[src/rtl/sram_sdi_pkg.sv]
// Shared opcodes, FSM encoding and the serial shift helper for the SPI/SDI serial-SRAM responder.
package sram_sdi_pkg;

   localparam int ADDR_LEN = 24;

   localparam logic [7:0] OP_EDIO  = 8'h3B;
   localparam logic [7:0] OP_RSTIO = 8'hFF;
   localparam logic [7:0] OP_WRITE = 8'h02;
   localparam logic [7:0] OP_READ  = 8'h03;

   typedef enum logic [2:0] {
      ST_IDLE   = 3'd0,
      ST_CMD    = 3'd1,
      ST_ADDR   = 3'd2,
      ST_DUMMY  = 3'd3,
      ST_WDATA  = 3'd4,
      ST_RDATA  = 3'd5,
      ST_IGNORE = 3'd6
   } state_e;

   // Appends one edge worth of input bits: both pins in dual mode, d[0] only in single mode.
   function automatic logic [ADDR_LEN-1:0] shift_in(input logic [ADDR_LEN-1:0] sh,
                                                    input logic [1:0]          d,
                                                    input logic                dual);
      if (dual) begin
         return {sh[ADDR_LEN-3:0], d};
      end else begin
         return {sh[ADDR_LEN-2:0], d[0]};
      end
   endfunction

endpackage

[src/rtl/sram_sdi_responder_if.sv]
// Byte-wide synchronous RAM port between the responder (master) and the memory array (slave).
interface sram_sdi_responder_if #(
   parameter int ADDR_W = 17
);
   logic [ADDR_W-1:0] mem_addr;
   logic [7:0]        mem_wdata;
   logic              mem_we;
   logic              mem_re;
   logic [7:0]        mem_rdata;

   modport master (output mem_addr, output mem_wdata, output mem_we, output mem_re, input mem_rdata);
   modport slave  (input mem_addr, input mem_wdata, input mem_we, input mem_re, output mem_rdata);
endinterface

[src/rtl/sdi_pin_sync.sv]
// Two-stage synchronizers for the asynchronous serial pins plus single-cycle edge pulses.
module sdi_pin_sync (
   input  logic       clk,
   input  logic       reset_n,
   input  logic       sck,
   input  logic       cs,
   input  logic [1:0] d_in,
   output logic       sck_rise,
   output logic       sck_fall,
   output logic       cs_rise,
   output logic       cs_fall,
   output logic [1:0] d_s
);
   logic [2:0] sck_sync_q, sck_sync_d;
   logic [2:0] cs_sync_q,  cs_sync_d;
   logic [3:0] d_sync_q,   d_sync_d;

   // Stages 0-1 synchronize; stage 2 holds the previous value for edge detection.
   always_comb begin
      sck_sync_d = {sck_sync_q[1:0], sck};
      cs_sync_d  = {cs_sync_q[1:0], cs};
      d_sync_d   = {d_sync_q[1:0], d_in};
   end

   // Synchronizer flops; cs idles high so reset never looks like a select.
   always_ff @(posedge clk or negedge reset_n) begin
      if (!reset_n) begin
         sck_sync_q <= 3'b000;
         cs_sync_q  <= 3'b111;
         d_sync_q   <= 4'b0000;
      end else begin
         sck_sync_q <= sck_sync_d;
         cs_sync_q  <= cs_sync_d;
         d_sync_q   <= d_sync_d;
      end
   end

   assign sck_rise = sck_sync_q[1] & ~sck_sync_q[2];
   assign sck_fall = ~sck_sync_q[1] & sck_sync_q[2];
   assign cs_rise  = cs_sync_q[1] & ~cs_sync_q[2];
   assign cs_fall  = ~cs_sync_q[1] & cs_sync_q[2];
   assign d_s      = d_sync_q[3:2];

endmodule

[src/rtl/sram_sdi_responder.sv]
// Serial-SRAM target: decodes SPI/SDI READ/WRITE/EDIO/RSTIO transactions into byte accesses
// on a synchronous RAM port, with read prefetch so sequential reads stream without gaps.
module sram_sdi_responder
   import sram_sdi_pkg::*;
#(
   parameter int ADDR_W = 17,
   parameter int RD_LAT = 1
) (
   input  logic                 clk,
   input  logic                 reset_n,
   input  logic                 sck,
   input  logic                 cs,
   input  logic [1:0]           d_in,
   output logic [1:0]           d_out,
   output logic [1:0]           d_oe,
   sram_sdi_responder_if.master mem,
   output logic                 sdi_mode,
   output logic                 busy,
   output logic                 cmd_err
);
   logic                sck_rise, sck_fall, cs_rise, cs_fall;
   logic [1:0]          d_s;
   state_e              state_q, state_d;
   logic [2:0]          bit_cnt_q, bit_cnt_d;
   logic [1:0]          addr_byte_q, addr_byte_d;
   logic [ADDR_LEN-1:0] sh_q, sh_d, sh_nxt;
   logic                is_read_q, is_read_d;
   logic [ADDR_W-1:0]   mem_addr_q, mem_addr_d;
   logic [7:0]          mem_wdata_q, mem_wdata_d;
   logic                mem_we_q, mem_we_d, mem_re_q, mem_re_d;
   logic [RD_LAT-1:0]   re_dly_q, re_dly_d;
   logic [7:0]          out_sh_q, out_sh_d, pref_q, pref_d, src_s;
   logic [3:0]          edges_q, edges_d, per_byte_s;
   logic                got_first_q, got_first_d;
   logic [1:0]          d_out_q, d_out_d, d_oe_q, d_oe_d;
   logic                sdi_mode_q, sdi_mode_d, busy_q, busy_d, cmd_err_q, cmd_err_d;
   logic                rise_ev, fall_ev, byte_done;

   sdi_pin_sync u_sync (
      .clk      (clk),
      .reset_n  (reset_n),
      .sck      (sck),
      .cs       (cs),
      .d_in     (d_in),
      .sck_rise (sck_rise),
      .sck_fall (sck_fall),
      .cs_rise  (cs_rise),
      .cs_fall  (cs_fall),
      .d_s      (d_s)
   );

   // A cs rise in the same cycle as an sck edge suppresses the edge.
   always_comb begin
      rise_ev    = sck_rise & ~cs_rise;
      fall_ev    = sck_fall & ~cs_rise;
      sh_nxt     = shift_in(sh_q, d_s, sdi_mode_q);
      per_byte_s = sdi_mode_q ? 4'd4 : 4'd8;
      byte_done  = rise_ev && (bit_cnt_q == (sdi_mode_q ? 3'd3 : 3'd7));
   end

   // Next-state logic.
   always_comb begin
      state_d = state_q;
      if (cs_rise) begin
         state_d = ST_IDLE;
      end else begin
         case (state_q)
            ST_IDLE: begin
               if (cs_fall) state_d = ST_CMD;
               else         state_d = ST_IDLE;
            end
            ST_CMD: begin
               if (byte_done) begin
                  case (sh_nxt[7:0])
                     OP_WRITE, OP_READ: state_d = ST_ADDR;
                     default:           state_d = ST_IGNORE;
                  endcase
               end else begin
                  state_d = ST_CMD;
               end
            end
            ST_ADDR: begin
               if (byte_done && (addr_byte_q == 2'd2)) begin
                  if (!is_read_q)      state_d = ST_WDATA;
                  else if (sdi_mode_q) state_d = ST_DUMMY;
                  else                 state_d = ST_RDATA;
               end else begin
                  state_d = ST_ADDR;
               end
            end
            ST_DUMMY: begin
               if (byte_done) state_d = ST_RDATA;
               else           state_d = ST_DUMMY;
            end
            default: state_d = state_q;
         endcase
      end
   end

   // Datapath and registered-output next values.
   always_comb begin
      bit_cnt_d   = bit_cnt_q;
      addr_byte_d = addr_byte_q;
      sh_d        = sh_q;
      is_read_d   = is_read_q;
      mem_addr_d  = mem_addr_q;
      mem_wdata_d = mem_wdata_q;
      mem_we_d    = 1'b0;
      mem_re_d    = 1'b0;
      re_dly_d    = RD_LAT'({re_dly_q, mem_re_q});
      out_sh_d    = out_sh_q;
      pref_d      = pref_q;
      src_s       = 8'h00;
      edges_d     = edges_q;
      got_first_d = got_first_q;
      d_out_d     = d_out_q;
      d_oe_d      = d_oe_q;
      sdi_mode_d  = sdi_mode_q;
      busy_d      = busy_q;
      cmd_err_d   = cmd_err_q;
      // Write address advances the cycle after the strobe.
      if (mem_we_q) mem_addr_d = mem_addr_q + ADDR_W'(1);
      else          mem_addr_d = mem_addr_q;
      if (cs_rise) begin
         d_oe_d  = 2'b00;
         d_out_d = 2'b00;
         busy_d  = 1'b0;
      end else begin
         if (rise_ev && (state_q inside {ST_CMD, ST_ADDR, ST_DUMMY, ST_WDATA})) begin
            sh_d      = sh_nxt;
            bit_cnt_d = byte_done ? 3'd0 : bit_cnt_q + 3'd1;
         end else begin
            sh_d = sh_q;
         end
         case (state_q)
            ST_IDLE: begin
               if (cs_fall) begin
                  bit_cnt_d = 3'd0;
                  cmd_err_d = 1'b0;
                  busy_d    = 1'b1;
               end else begin
                  busy_d = 1'b0;
               end
            end
            ST_CMD: begin
               if (byte_done) begin
                  addr_byte_d = 2'd0;
                  case (sh_nxt[7:0])
                     OP_EDIO:  sdi_mode_d = 1'b1;
                     OP_RSTIO: sdi_mode_d = 1'b0;
                     OP_WRITE: is_read_d  = 1'b0;
                     OP_READ:  is_read_d  = 1'b1;
                     default:  cmd_err_d  = 1'b1;
                  endcase
               end else begin
                  addr_byte_d = addr_byte_q;
               end
            end
            ST_ADDR: begin
               if (byte_done) begin
                  addr_byte_d = addr_byte_q + 2'd1;
                  if (addr_byte_q == 2'd2) begin
                     mem_addr_d  = sh_nxt[ADDR_W-1:0];
                     mem_re_d    = is_read_q && !sdi_mode_q;
                     edges_d     = 4'd0;
                     got_first_d = 1'b0;
                  end else begin
                     got_first_d = got_first_q;
                  end
               end else begin
                  addr_byte_d = addr_byte_q;
               end
            end
            ST_DUMMY: begin
               if (byte_done) mem_re_d = 1'b1;
               else           mem_re_d = 1'b0;
            end
            ST_WDATA: begin
               if (byte_done) begin
                  mem_wdata_d = sh_nxt[7:0];
                  mem_we_d    = 1'b1;
               end else begin
                  mem_we_d = 1'b0;
               end
            end
            ST_RDATA: begin
               // Exhausted byte is replaced by the prefetched one on the same falling edge.
               if (fall_ev) begin
                  if (edges_q == per_byte_s) begin
                     src_s    = pref_q;
                     edges_d  = 4'd1;
                     mem_re_d = 1'b1;
                  end else begin
                     src_s   = out_sh_q;
                     edges_d = edges_q + 4'd1;
                  end
                  d_oe_d   = sdi_mode_q ? 2'b11 : 2'b10;
                  d_out_d  = sdi_mode_q ? src_s[7:6] : {src_s[7], 1'b0};
                  out_sh_d = sdi_mode_q ? {src_s[5:0], 2'b00} : {src_s[6:0], 1'b0};
               end else begin
                  edges_d = edges_q;
               end
               if (re_dly_q[RD_LAT-1]) begin
                  mem_addr_d = mem_addr_q + ADDR_W'(1);
                  if (!got_first_q) begin
                     out_sh_d    = mem.mem_rdata;
                     got_first_d = 1'b1;
                     mem_re_d    = 1'b1;
                  end else begin
                     pref_d = mem.mem_rdata;
                  end
               end else begin
                  pref_d = pref_q;
               end
            end
            default: busy_d = busy_q;
         endcase
      end
   end

   // State and datapath registers.
   always_ff @(posedge clk or negedge reset_n) begin
      if (!reset_n) begin
         state_q     <= ST_IDLE;
         bit_cnt_q   <= 3'd0;
         addr_byte_q <= 2'd0;
         sh_q        <= '0;
         is_read_q   <= 1'b0;
         mem_addr_q  <= '0;
         mem_wdata_q <= 8'h00;
         mem_we_q    <= 1'b0;
         mem_re_q    <= 1'b0;
         re_dly_q    <= '0;
         out_sh_q    <= 8'h00;
         pref_q      <= 8'h00;
         edges_q     <= 4'd0;
         got_first_q <= 1'b0;
         d_out_q     <= 2'b00;
         d_oe_q      <= 2'b00;
         sdi_mode_q  <= 1'b0;
         busy_q      <= 1'b0;
         cmd_err_q   <= 1'b0;
      end else begin
         state_q     <= state_d;
         bit_cnt_q   <= bit_cnt_d;
         addr_byte_q <= addr_byte_d;
         sh_q        <= sh_d;
         is_read_q   <= is_read_d;
         mem_addr_q  <= mem_addr_d;
         mem_wdata_q <= mem_wdata_d;
         mem_we_q    <= mem_we_d;
         mem_re_q    <= mem_re_d;
         re_dly_q    <= re_dly_d;
         out_sh_q    <= out_sh_d;
         pref_q      <= pref_d;
         edges_q     <= edges_d;
         got_first_q <= got_first_d;
         d_out_q     <= d_out_d;
         d_oe_q      <= d_oe_d;
         sdi_mode_q  <= sdi_mode_d;
         busy_q      <= busy_d;
         cmd_err_q   <= cmd_err_d;
      end
   end

   assign d_out         = d_out_q;
   assign d_oe          = d_oe_q;
   assign sdi_mode      = sdi_mode_q;
   assign busy          = busy_q;
   assign cmd_err       = cmd_err_q;
   assign mem.mem_addr  = mem_addr_q;
   assign mem.mem_wdata = mem_wdata_q;
   assign mem.mem_we    = mem_we_q;
   assign mem.mem_re    = mem_re_q;

endmodule

[src/flat_wrapper.sv]
// flat-port wrapper written by rule: the top's interface ports become plain ports
module sram_sdi_responder_flat import sram_sdi_pkg::*;
#(
   parameter int ADDR_W = 17,
   parameter int RD_LAT = 1
)
  (clk, reset_n, sck, cs, d_in, d_out, d_oe, sdi_mode, busy, cmd_err, mem_mem_addr, mem_mem_wdata, mem_mem_we, mem_mem_re, mem_mem_rdata);
  sram_sdi_responder_if #(.ADDR_W(ADDR_W)) mem_i ();
  input  logic clk;
  input  logic reset_n;
  input  logic sck;
  input  logic cs;
  input  logic [1:0] d_in;
  output logic [1:0] d_out;
  output logic [1:0] d_oe;
  output logic sdi_mode;
  output logic busy;
  output logic cmd_err;
  output wire logic [$bits(mem_i.mem_addr)-1:0] mem_mem_addr;
  output wire logic [$bits(mem_i.mem_wdata)-1:0] mem_mem_wdata;
  output wire logic [$bits(mem_i.mem_we)-1:0] mem_mem_we;
  output wire logic [$bits(mem_i.mem_re)-1:0] mem_mem_re;
  input wire logic [$bits(mem_i.mem_rdata)-1:0] mem_mem_rdata;
  assign mem_mem_addr = mem_i.mem_addr;
  assign mem_mem_wdata = mem_i.mem_wdata;
  assign mem_mem_we = mem_i.mem_we;
  assign mem_mem_re = mem_i.mem_re;
  assign mem_i.mem_rdata = mem_mem_rdata;
  sram_sdi_responder #(.ADDR_W(ADDR_W), .RD_LAT(RD_LAT)) u_core (.clk(clk), .reset_n(reset_n), .sck(sck), .cs(cs), .d_in(d_in), .d_out(d_out), .d_oe(d_oe), .mem(mem_i), .sdi_mode(sdi_mode), .busy(busy), .cmd_err(cmd_err));
endmodule
[config.mk]
export PLATFORM = asap7
export DESIGN_NAME = sram_sdi_responder_flat
export DESIGN_NICKNAME = d
export VERILOG_FILES = /design/src/rtl/sram_sdi_pkg.sv /design/src/rtl/sram_sdi_responder_if.sv /design/src/rtl/sdi_pin_sync.sv /design/src/rtl/sram_sdi_responder.sv /design/src/flat_wrapper.sv
export SDC_FILE = /design/constraint.sdc
export NUM_CORES = 1
export LEC_CHECK = 0
export BUFFER_PORTS_ARGS = -buffer_cell BUFx4_ASAP7_75t_R
export CAP_MARGIN = 20
export CELL_PAD_IN_SITES_DETAIL_PLACEMENT = 1
export CELL_PAD_IN_SITES_GLOBAL_PLACEMENT = 1
export CORE_ASPECT_RATIO = 0.9
export CORE_MARGIN = 1
export CORE_UTILIZATION = 29
export CORNER = BC
export DETAILED_ROUTE_END_ITERATION = 8
export PLACE_DENSITY = 0.59
export SLEW_MARGIN = 20
export SYNTH_ARGS = -nofsm -noshare
export SYNTH_HDL_FRONTEND = slang
export SYNTH_HIERARCHICAL = 1
export SYNTH_MINIMUM_KEEP_SIZE = 0
export SYNTH_SLANG_ARGS = --single-unit
export TNS_END_PERCENT = 10
[constraint.sdc]
# times in ps, capacitances in fF
create_clock -name clk -period 575 [get_ports clk]
set_input_delay 86.25 -clock clk [delete_from_list [all_inputs] [get_ports clk]]
set_output_delay 86.25 -clock clk [all_outputs]
set_load 1 [all_outputs]
==> results.ini, run 1 <==
[hold_path]
hp-class=reg2reg
hold_end=u_core/u_sync/d_sync_q[2]
min_path_cells=1
min_from=u_core/u_sync/d_sync_q[0]

[synth]
ys.warnings.count=34
synth.area.top_cells=DFFASRHQNx1, OA21x2, NAND2x1, AO21x1, INVx1
synth_compound_area_share_pct=25.71
synth-xor-area-share_pct=3.547
synth_fa_ha_area_share_pct=0
yosys.area.top_type_share_pct=44.40
synth_commonest_cells=DFFASRHQNx1, INVx1, NAND2x1, OA21x2, AO21x1
synth-main-ff-cell=DFFASRHQNx1
ys_seq_elements=91
syn-instance-count=551
yosysMostFrequentCell=DFFASRHQNx1
syn_area_um2=77.70
synth.avg_cell_area_um2=0.1410
synth_area_leader_cell=DFFASRHQNx1
synth_comb_area_leader=compound AO/OA/AOI/OAI gates
seq_area_frac_synth_pct=44.40
ys_types=40
synth-async-reset-ratio_pct=100.0
synthSimpleGateAreaFrac_pct=19.03

[power]
worst_ir_drop_vdd_uv=1745
power_density_nw_per_um2=6100
p_leak_nw=47.35
total_power_w=0.0005452

[floorplan]
core-area_um2=265.1
dieArea_um2=337.5
ioPinCount=48
fp.dieH_um=17.53
die_w_um=19.25
rows=57
initial_core_util_pct=29.31

[sta]
max_slew.worst_pin.slew_ps=204.4
fmax_mhz=2969
slew_violations=0
hold_slack_ps=31.96
finalHoldViolations=0
worst_slew_margin_rel_pct=36.12
finalSetupViolCount=0
period_minus_slack_ps=336.9
setup_ws_ps=238.1
finalSetupTns_ps=0
rsz0062_at_grt=no
finalCritPeriodShare_pct=58.59
clock_skew_ps=4.204

[placed_design]
post-dp-hpwl_um=1233
pre_cts_ws_ps=253.6
port_buffers=47
place.gp.congestion=0.5421

[clocking]
insertion_delay_ps=51
cts_made_buffers=9
post_cts.repair.setup_buffers=0
cts_max_level=3
clk_path_buf_depth=2
path_clk_slew_ps=22
cts_tree=built
root_buffer=BUFx4
ctsHoldBuffers=0
clkSinkCount=91
post_cts_resized=0

[run]
maxCapViolations=0

[routing]
via_per_inst=7.112
drc=0
drtAntennaViolNets=0
initialDrtViolationCount=121
route.final.wire_length_um=1792
vias=5590
dr.pass1.iters=4
drt-wirelength-per-cell_um=2.280

[layout]
utilization_pct=33.72
n_antenna_cell=0
nets=681
areaGrowthSynthToFinish_pct=15.05
drive_above_1_share_pct=28.87

[global_routing]
grt_pass1_wl_um=2785
grt_use_total_pct=6.499
grt_overflow_total=0
grt_pass1_vias=5207
grt_max_degree=92

[setup_path]
critical_path_arrival_ps=251
cpPeakStageDelay_ps=69
required_ps=489
ff2ff_path_depth=8
cp-end-kind=output pin
startpoint_type=register
crit_fanout=32
reg2reg_slack_ps=250
crit_chain=BUFx3 > INVx1 > BUFx4
crit_slowest_cell=INVx1
rr_endpoint=u_core/mem.mem_addr[5]
crit_type=reg2out
rr_startpoint=u_core/u_sync/cs_sync_q[1]

[status]
outcome=completed

per-stage QoR:
step / cell area [µm²] / std cells
after floorplan: 81.59 / 640
after CTS: 89.39 / 786
after global placement: 87.39 / 770
after detailed placement: 87.39 / 770
final: 89.39 / 786
after global routing: 89.39 / 786
worst max path at each step:
stage | end | cells after the start | startpoint | slack [ps]
after floorplan | u_core/mem.mem_addr[1] | 10 | u_core/u_sync/cs_sync_q[1] | 323
final | sdi_mode | 3 | u_core/sdi_mode | 238
after detailed placement | u_core/mem.mem_addr[5] | 8 | u_core/u_sync/cs_sync_q[1] | 254
after global routing | sdi_mode | 3 | u_core/sdi_mode | 227
after global placement | u_core/mem.mem_addr[5] | 8 | u_core/u_sync/cs_sync_q[1] | 259
after CTS | sdi_mode | 3 | u_core/sdi_mode | 236
flip-flops by register name, indices dropped and copies added, names as in the netlist:
signal,flops
u_core/u_sync/cs_sync_q,3
u_core/mem.mem_addr,17
u_core/mem.mem_wdata,8
u_core/got_first_q,1
u_core/mem.mem_we,1
u_core/state_q,3
u_core/mem.mem_re,1
u_core/d_oe,2
u_core/sdi_mode,1
u_core/addr_byte_q,2
u_core/busy,1
u_core/re_dly_q,1
u_core/u_sync/sck_sync_q,3
u_core/d_out,2
u_core/cmd_err,1
u_core/out_sh_q,8
u_core/is_read_q,1
u_core/u_sync/d_sync_q,4
u_core/sh_q,16
u_core/bit_cnt_q,3
u_core/pref_q,8
u_core/edges_q,4
layout by cell type (no fill, tap or decap), types with 13 or more instances in the layout:
cell type and count:
AND3x1 18, OR2x2 13, DFFASRHQNx1 91, BUFx4 56, AO21x1 36, INVx1 67
AND2x2 22, OA21x2 50, TIEHIx1 91, NAND2x1 52, OR3x1 14, OAI21x1 14
AO32x1 21
routing by layer:
layer	track usage, %	routed length [µm]
M5	1.466	40
M2	15.97	785
M7	0	0
M4	1.438	91
M3	12.88	874
M6	0	0
critical path: cells and delay by family, from the launching register on:
kind / cells / cell delay (ps)
flops: 1 / 42
buf+inv: 3 / 148
cell type report:
| class | count | area [µm²] |
|---|---|---|
| Multi-Input combinational cell | 356 | 37.51 |
| Tap cell | 114 | 3.324 |
| Sequential cell | 91 | 34.50 |
| Clock buffer | 10 | 0.9914 |
| Inverter | 69 | 3.106 |
| Fill cell | 1482 | 175.7 |
| Tie cell | 91 | 3.980 |
| Timing Repair Buffer | 49 | 4.972 |
| Clock inverter | 6 | 1.006 |
cell families after synthesis:
logic type | after synthesis
compound gates | 179
simple gates | 160
buf+inv | 102
flops | 91
xor+xnor | 17
other cells | 2
power breakdown:
group | internal, W | switching (W)
clock | 0.0000481 | 0.0000942
combinational | 0.0000832 | 0.0000819
sequential | 0.000205 | 0.0000328
total | 0.000336 | 0.000209
Power figures use the tool's default switching activity.
==> run 2, diff against run 1 <==
- clock period: 575 -> 315 ps (I/O delays scaled with it)
==> run 2 against run 1 <==
Against the previous run: core utilization increased by 0.26 points; final area increased by 0.78%; cell count increased by 1.1%; worst setup slack got worse by 200 ps; clock skew increased by 0.32 ps; via count increased by 0.43%; register-to-register slack got worse by 200 ps; non-clock buffer count increased by 9; total power increased by 86%; critical endpoint unchanged; largest cell class unchanged.
==> results.ini, run 2 (synthesis gave the netlist of run 1 again) <==
[status]
outcome=completed  ; unchanged

[setup_path]
crit_slowest_cell=DFFASRHQNx1  ; was INVx1
cp-end-kind=output pin  ; unchanged
reg2reg_slack_ps=47  ; was 250 ps
critical_path_arrival_ps=229  ; was 251 ps
crit_fanout=30  ; was 32
crit_type=reg2out  ; unchanged
required_ps=268  ; was 489 ps
cpPeakStageDelay_ps=52  ; was 69 ps
rr_startpoint=u_core/mem.mem_addr[0]  ; was u_core/u_sync/cs_sync_q[1]
cp_num_buf_inv=4  ; was 3
startpoint_type=register  ; unchanged
crit_chain=BUFx3 > INVx1 > BUFx3 > BUFx4  ; was BUFx3 > INVx1 > BUFx4
path_delay_family=buffers and inverters  ; unchanged
crit_top_cell=BUFx3
ff2ff_path_depth=6  ; was 8
rr_endpoint=u_core/mem.mem_addr[16]  ; was u_core/mem.mem_addr[5]

[sta]
finalHoldViolations=0  ; unchanged
period_minus_slack_ps=276.7
max_slew.worst_pin.slew_ps=126.7  ; was 204.4 ps
setup_ws_ps=38.27  ; was 238.1 ps
fmax_mhz=3614
worst_slew_margin_rel_pct=60.40  ; was 36.12%
finalSetupViolCount=0  ; unchanged
slew_violations=0  ; unchanged
clock_skew_ps=4.521  ; was 4.204 ps
finalSetupTns_ps=0  ; unchanged
rsz0062_at_grt=no  ; unchanged
finalCritPeriodShare_pct=87.85

[power]
combPwrFrac_pct=30.5  ; was 30.3%
p_seq_share_pct=42.5  ; was 43.6%
power_density_nw_per_um2=11240  ; was 6100 nW/µm²
clockPowerShare_pct=27.0  ; was 26.1%
swShare_pct=37.50  ; was 38.31%
p_leak_nw=48.27  ; was 47.35 nW
power.internal_w=0.0006329  ; was 0.0003363 W
worst_ir_drop_vdd_uv=2390  ; was 1745 µV
total_power_w=0.001013  ; was 0.0005452 W
switchingPower_w=0.0003798  ; was 0.0002089 W

[floorplan]
fp.dieH_um=17.53  ; unchanged
initial_core_util_pct=29.31  ; unchanged
core-area_um2=265.1  ; unchanged
die_w_um=19.25  ; unchanged
rows=57  ; unchanged
dieArea_um2=337.5  ; unchanged
ioPinCount=48  ; unchanged

[run]
maxCapViolations=0  ; unchanged

[placed_design]
place.gp.congestion=0.5376  ; was 0.5421
post-dp-hpwl_um=1290  ; was 1233 µm
pre_cts_ws_ps=51.71  ; was 253.6 ps
port_buffers=47  ; unchanged
dp.cells=775  ; was 770

[routing]
drt-wirelength-per-cell_um=2.277  ; was 2.280 µm
route.final.wire_length_um=1810  ; was 1792 µm
drtAntennaViolNets=0  ; unchanged
dr.pass1.iters=4  ; unchanged
initialDrtViolationCount=121  ; unchanged
via_per_inst=7.062  ; was 7.112
drc=0  ; unchanged
vias=5614  ; was 5590

[layout]
multi_input_area_um2=37.51  ; unchanged
nets=690  ; was 681
drive_above_1_share_pct=29.81  ; was 28.87%
n_fill_cell=1487  ; was 1482
layout_common_cells=DFFASRHQNx1, TIEHIx1, INVx1  ; unchanged
n_antenna_cell=0  ; unchanged
finalNonFillerCells=795  ; was 786
seq_area_um2=34.50  ; unchanged
largest_reg_flops=17  ; unchanged
areaGrowthSynthToFinish_pct=15.95  ; was 15.05%

[global_routing]
grt_pass1_vias=5482  ; was 5207
grt_pass1_wl_um=2850  ; was 2785 µm
grt_max_degree=54  ; was 92
grt_use_total_pct=6.673  ; was 6.499%
grt_overflow_total=0  ; unchanged

[clocking]
post_cts.repair.setup_buffers=0  ; unchanged
clk_path_buf_depth=2  ; unchanged
post_cts_resized=0  ; unchanged
clkSinkCount=91  ; unchanged
cts_tree=built  ; unchanged
insertion_delay_ps=51  ; about the same
cts_made_buffers=9  ; unchanged
cts_max_level=3  ; unchanged
root_buffer=BUFx4  ; unchanged
path_clk_slew_ps=24  ; was 22 ps

[hold_path]
hp-class=in2async  ; was reg2reg

## run 2: changes by cell type in the layout (fill, tap and decap cells not counted), sizes merged
cell     delta
BUF         +9
CKINVDC     -1
INV         +1
## run 2: per-stage QoR
step | hold slack, ps | area (µm²) | utilization [%]
2_1_floorplan | 21.46 | 81.59 | -
3_3_place_gp | 31.03 | 87.89 | 33.15
3_5_place_dp | 31.98 | 87.89 | 33.15
4_1_cts | 7.154 | 90.09 | 33.98
5_1_grt | 3.086 | 90.09 | 33.98
6_report | 5.837 | 90.09 | 33.98
## run 2: final cells by class
type,count,area share (%)
multi-input combinational,356,41.64
timing repair buffer,58,6.393
tap,114,3.690
tie,91,4.418
clock buffer,10,1.279
inverter,69,3.447
sequential,91,38.29
clock inverter,6,0.8416
## run 2: worst register-to-register path, stage by stage (launching register included)
cell and delay (ps):
DFFASRHQNx1 63, OR5x1 52, OR3x2 34, OR5x2 48, OR3x2 28, AO32x1 21, AO22x2 19
## run 2: timing repair
item,CTS,global route
hold buffers,4,0
setup endpoints to repair,0,0
hold endpoints to repair,4,0
## run 2: how the worst max path moves through the flow
stage	startpoint	end	slack, ps	depth (start not counted)
after floorplan	u_core/u_sync/cs_sync_q[1]	u_core/mem.mem_addr[1]	63	10
after global placement	u_core/state_q[2]	u_core/edges_q[2]	54	6
after detailed placement	u_core/mem.mem_addr[0]	u_core/mem.mem_addr[16]	52	6
after CTS	u_core/sdi_mode	sdi_mode	37	4
after global routing	u_core/sdi_mode	sdi_mode	27	4
final	u_core/sdi_mode	sdi_mode	38	4
## run 2: power groups by stage
| stage | Clock [W] | Sequential [W] | Combinational, W |
|---|---|---|---|
| global route | 0.000291 | 0.000435 | 0.000326 |
| floorplan | 0 | 0.000434 | 0.000260 |
| finish | 0.000273 | 0.000430 | 0.000309 |
| detailed placement | 0 | 0.000441 | 0.000308 |
| CTS | 0.000280 | 0.000431 | 0.000311 |
| global placement | 0 | 0.000440 | 0.000307 |
## run 2: routing by layer
| layer | part of all wire [%] | wire, µm | GRT usage [%] |
|---|---|---|---|
| M3 | 49 | 885 | 13.33 |
| M5 | 2.2 | 40 | 1.490 |
| M2 | 43 | 780 | 16.21 |
| M6 | 0 | 0 | 0 |
| M4 | 5.7 | 103 | 1.555 |
| M7 | 0 | 0 | 0 |
==> run 3, diff against run 2 <==
- CELL_PAD_IN_SITES_GLOBAL_PLACEMENT: 1 -> 2
- PLACE_DENSITY: 0.59 -> 0.67
==> run 3 against run 2 <==
Against the previous run: sequential power is essentially flat; via count grew 2.3%; hold slack gained 1.6 ps; maximum frequency shrank 0.96%; cell count grew 0.13%; sequential share of layout area is essentially flat; critical path type is now reg2reg.
==> results.ini, run 3 (synthesis gave the netlist of run 1 again) <==
[global_routing]
grt_pass1_wl_um=2929  ; was 2850 µm
grt_use_total_pct=6.878  ; was 6.673%
grt_overflow_total=0  ; unchanged
grt_max_degree=56  ; was 54
grt_pass1_vias=5391  ; was 5482

[clocking]
clkSinkCount=91  ; unchanged
cts_tree=built  ; unchanged
insertion_delay_ps=50  ; was 51 ps
cts_made_buffers=9  ; unchanged
clk_path_buf_depth=2  ; unchanged
path_clk_slew_ps=22  ; was 24 ps
root_buffer=BUFx4  ; unchanged
cts_max_level=3  ; unchanged

[floorplan]
initial_core_util_pct=29.31  ; unchanged
fp.dieH_um=17.53  ; unchanged
ioPinCount=48  ; unchanged
core-area_um2=265.1  ; unchanged
rows=57  ; unchanged
die_w_um=19.25  ; unchanged
dieArea_um2=337.5  ; unchanged

[placed_design]
postPlaceCellArea_um2=88.06  ; was 87.89 µm²
port_buffers=47  ; unchanged
post-dp-hpwl_um=1301  ; was 1290 µm
place.gp.congestion=0.5336  ; was 0.5376

[sta]
clock_skew_ps=4.371  ; was 4.521 ps
finalSetupViolCount=0  ; unchanged
worst_slew_margin_rel_pct=58.45  ; was 60.40%
finalCritPeriodShare_pct=88.70  ; was 87.85%
fmax_mhz=3579  ; was 3614 MHz
rsz0062_at_grt=no  ; unchanged
max_slew.worst_pin.slew_ps=133.0  ; was 126.7 ps
finalHoldViolations=0  ; unchanged
slew_violations=0  ; unchanged
finalSetupTns_ps=0  ; unchanged
hold_slack_ps=7.403  ; was 5.837 ps
period_minus_slack_ps=279.4  ; was 276.7 ps

[layout]
drive_above_1_share_pct=29.91  ; was 29.81%
n_antenna_cell=0  ; unchanged
layout_common_cells=DFFASRHQNx1, TIEHIx1, INVx1  ; unchanged
seq_area_um2=34.50  ; unchanged
utilization_pct=33.94  ; was 33.98%
final_area_um2=89.97  ; was 90.09 µm²
nets=692  ; was 690
areaGrowthSynthToFinish_pct=15.80  ; was 15.95%
multi_input_area_um2=37.51  ; unchanged
n_fill_cell=1507  ; was 1487
largest_reg_flops=17  ; unchanged

[routing]
dr.pass1.iters=4  ; unchanged
initialDrtViolationCount=120  ; was 121
route.final.wire_length_um=1870  ; was 1810 µm
drtAntennaViolNets=0  ; unchanged
drt-wirelength-per-cell_um=2.349  ; was 2.277 µm
wl_m2_um=828  ; was 780 µm
drc=0  ; unchanged
via_per_inst=7.215  ; was 7.062
vias=5743  ; was 5614
wl_m4_um=101  ; was 103 µm
wl_m3_um=900  ; was 885 µm

[run]
maxCapViolations=0  ; unchanged

[setup_path]
crit_slowest_cell=AND4x1  ; was DFFASRHQNx1
startpoint_type=register  ; unchanged
cp_num_buf_inv=0  ; was 4
cp-end-kind=register  ; was output pin
crit_top_cell=AND4x1  ; was BUFx3
critical_path_arrival_ps=317  ; was 229 ps
rr_startpoint=u_core/sdi_mode  ; was u_core/mem.mem_addr[0]
crit_fanout=20  ; was 30
cp-startpoint=u_core/sdi_mode  ; unchanged
required_ps=352  ; was 268 ps
path_delay_family=simple AND/OR/NAND/NOR gates  ; was buffers and inverters
crit_chain=XOR2x2 > AND4x1 > AND4x1 > AO22x1 > AO21x1 > AO32x1  ; was BUFx3 > INVx1 > BUFx3 > BUFx4
crit_type=reg2reg  ; was reg2out
cpPeakStageDelay_ps=67  ; was 52 ps

[status]
outcome=completed  ; unchanged

[hold_path]
hp-class=in2async  ; unchanged

[power]
p_leak_nw=48.46  ; was 48.27 nW
worst_ir_drop_vdd_uv=2410  ; was 2390 µV
total_power_w=0.001007  ; was 0.001013 W
power_density_nw_per_um2=11190  ; was 11240 nW/µm²

run 3: cell count changes in the layout (fill, tap and decap cells not counted):
cell          change
INVx4             -3
INVx5             -1
CKINVDCx5p33      -1
INVx3             +3
BUFx8             +1
BUFx3             +2
run 3: power by group:
part | internal (W) | switching [W]
clock | 0.000111 | 0.000155
combinational | 0.000155 | 0.000154
sequential | 0.000374 | 0.0000564
run 3: path summary, 6_finish.rpt:
kind,end,slack [ps],cells after the start
max in group asynchronous,u_core/sh_q[4],217,2
max reg2reg,u_core/mem.mem_addr[5],36,6
min,u_core/mem.mem_wdata[4],7,1
max,u_core/mem.mem_addr[5],36,6
min in group clk,u_core/u_sync/sck_sync_q[0],11,2
min reg2reg,u_core/u_sync/sck_sync_q[1],30,1
run 3: per-layer routing:
metal / share of wire (%) / up-vias / track usage [%]
M3: 48 / 229 / 13.34
M2: 44 / 3395 / 17.27
M1: - / 2070 / -
M4: 5.4 / 49 / 1.368
M6: 0 / 0 / 0
M5: 2.1 / 0 / 1.687
M7: 0 / - / 0
run 3: cell type report:
type | count | share of cell area [%]
Clock buffer | 11 | 1.475
Multi-Input combinational cell | 356 | 41.69
Tap cell | 114 | 3.695
Clock inverter | 4 | 0.3241
Sequential cell | 91 | 38.34
Inverter | 69 | 3.452
Timing Repair Buffer | 60 | 6.595
Tie cell | 91 | 4.424
run 3: timing repair:
action	4_1_cts	5_1_grt
setup buffers	0	0
hold buffers	4	0
resized for setup	0	0
endpoints found under the hold margin	4	0
setup endpoints to repair	0	0
run 3: per-stage QoR:
step                instances  setup slack, ps
global route              796            27.88
detailed placement        777            39.69
floorplan                 640            62.91
global placement          777            41.94
CTS                       796            36.04
finish                    796            35.58
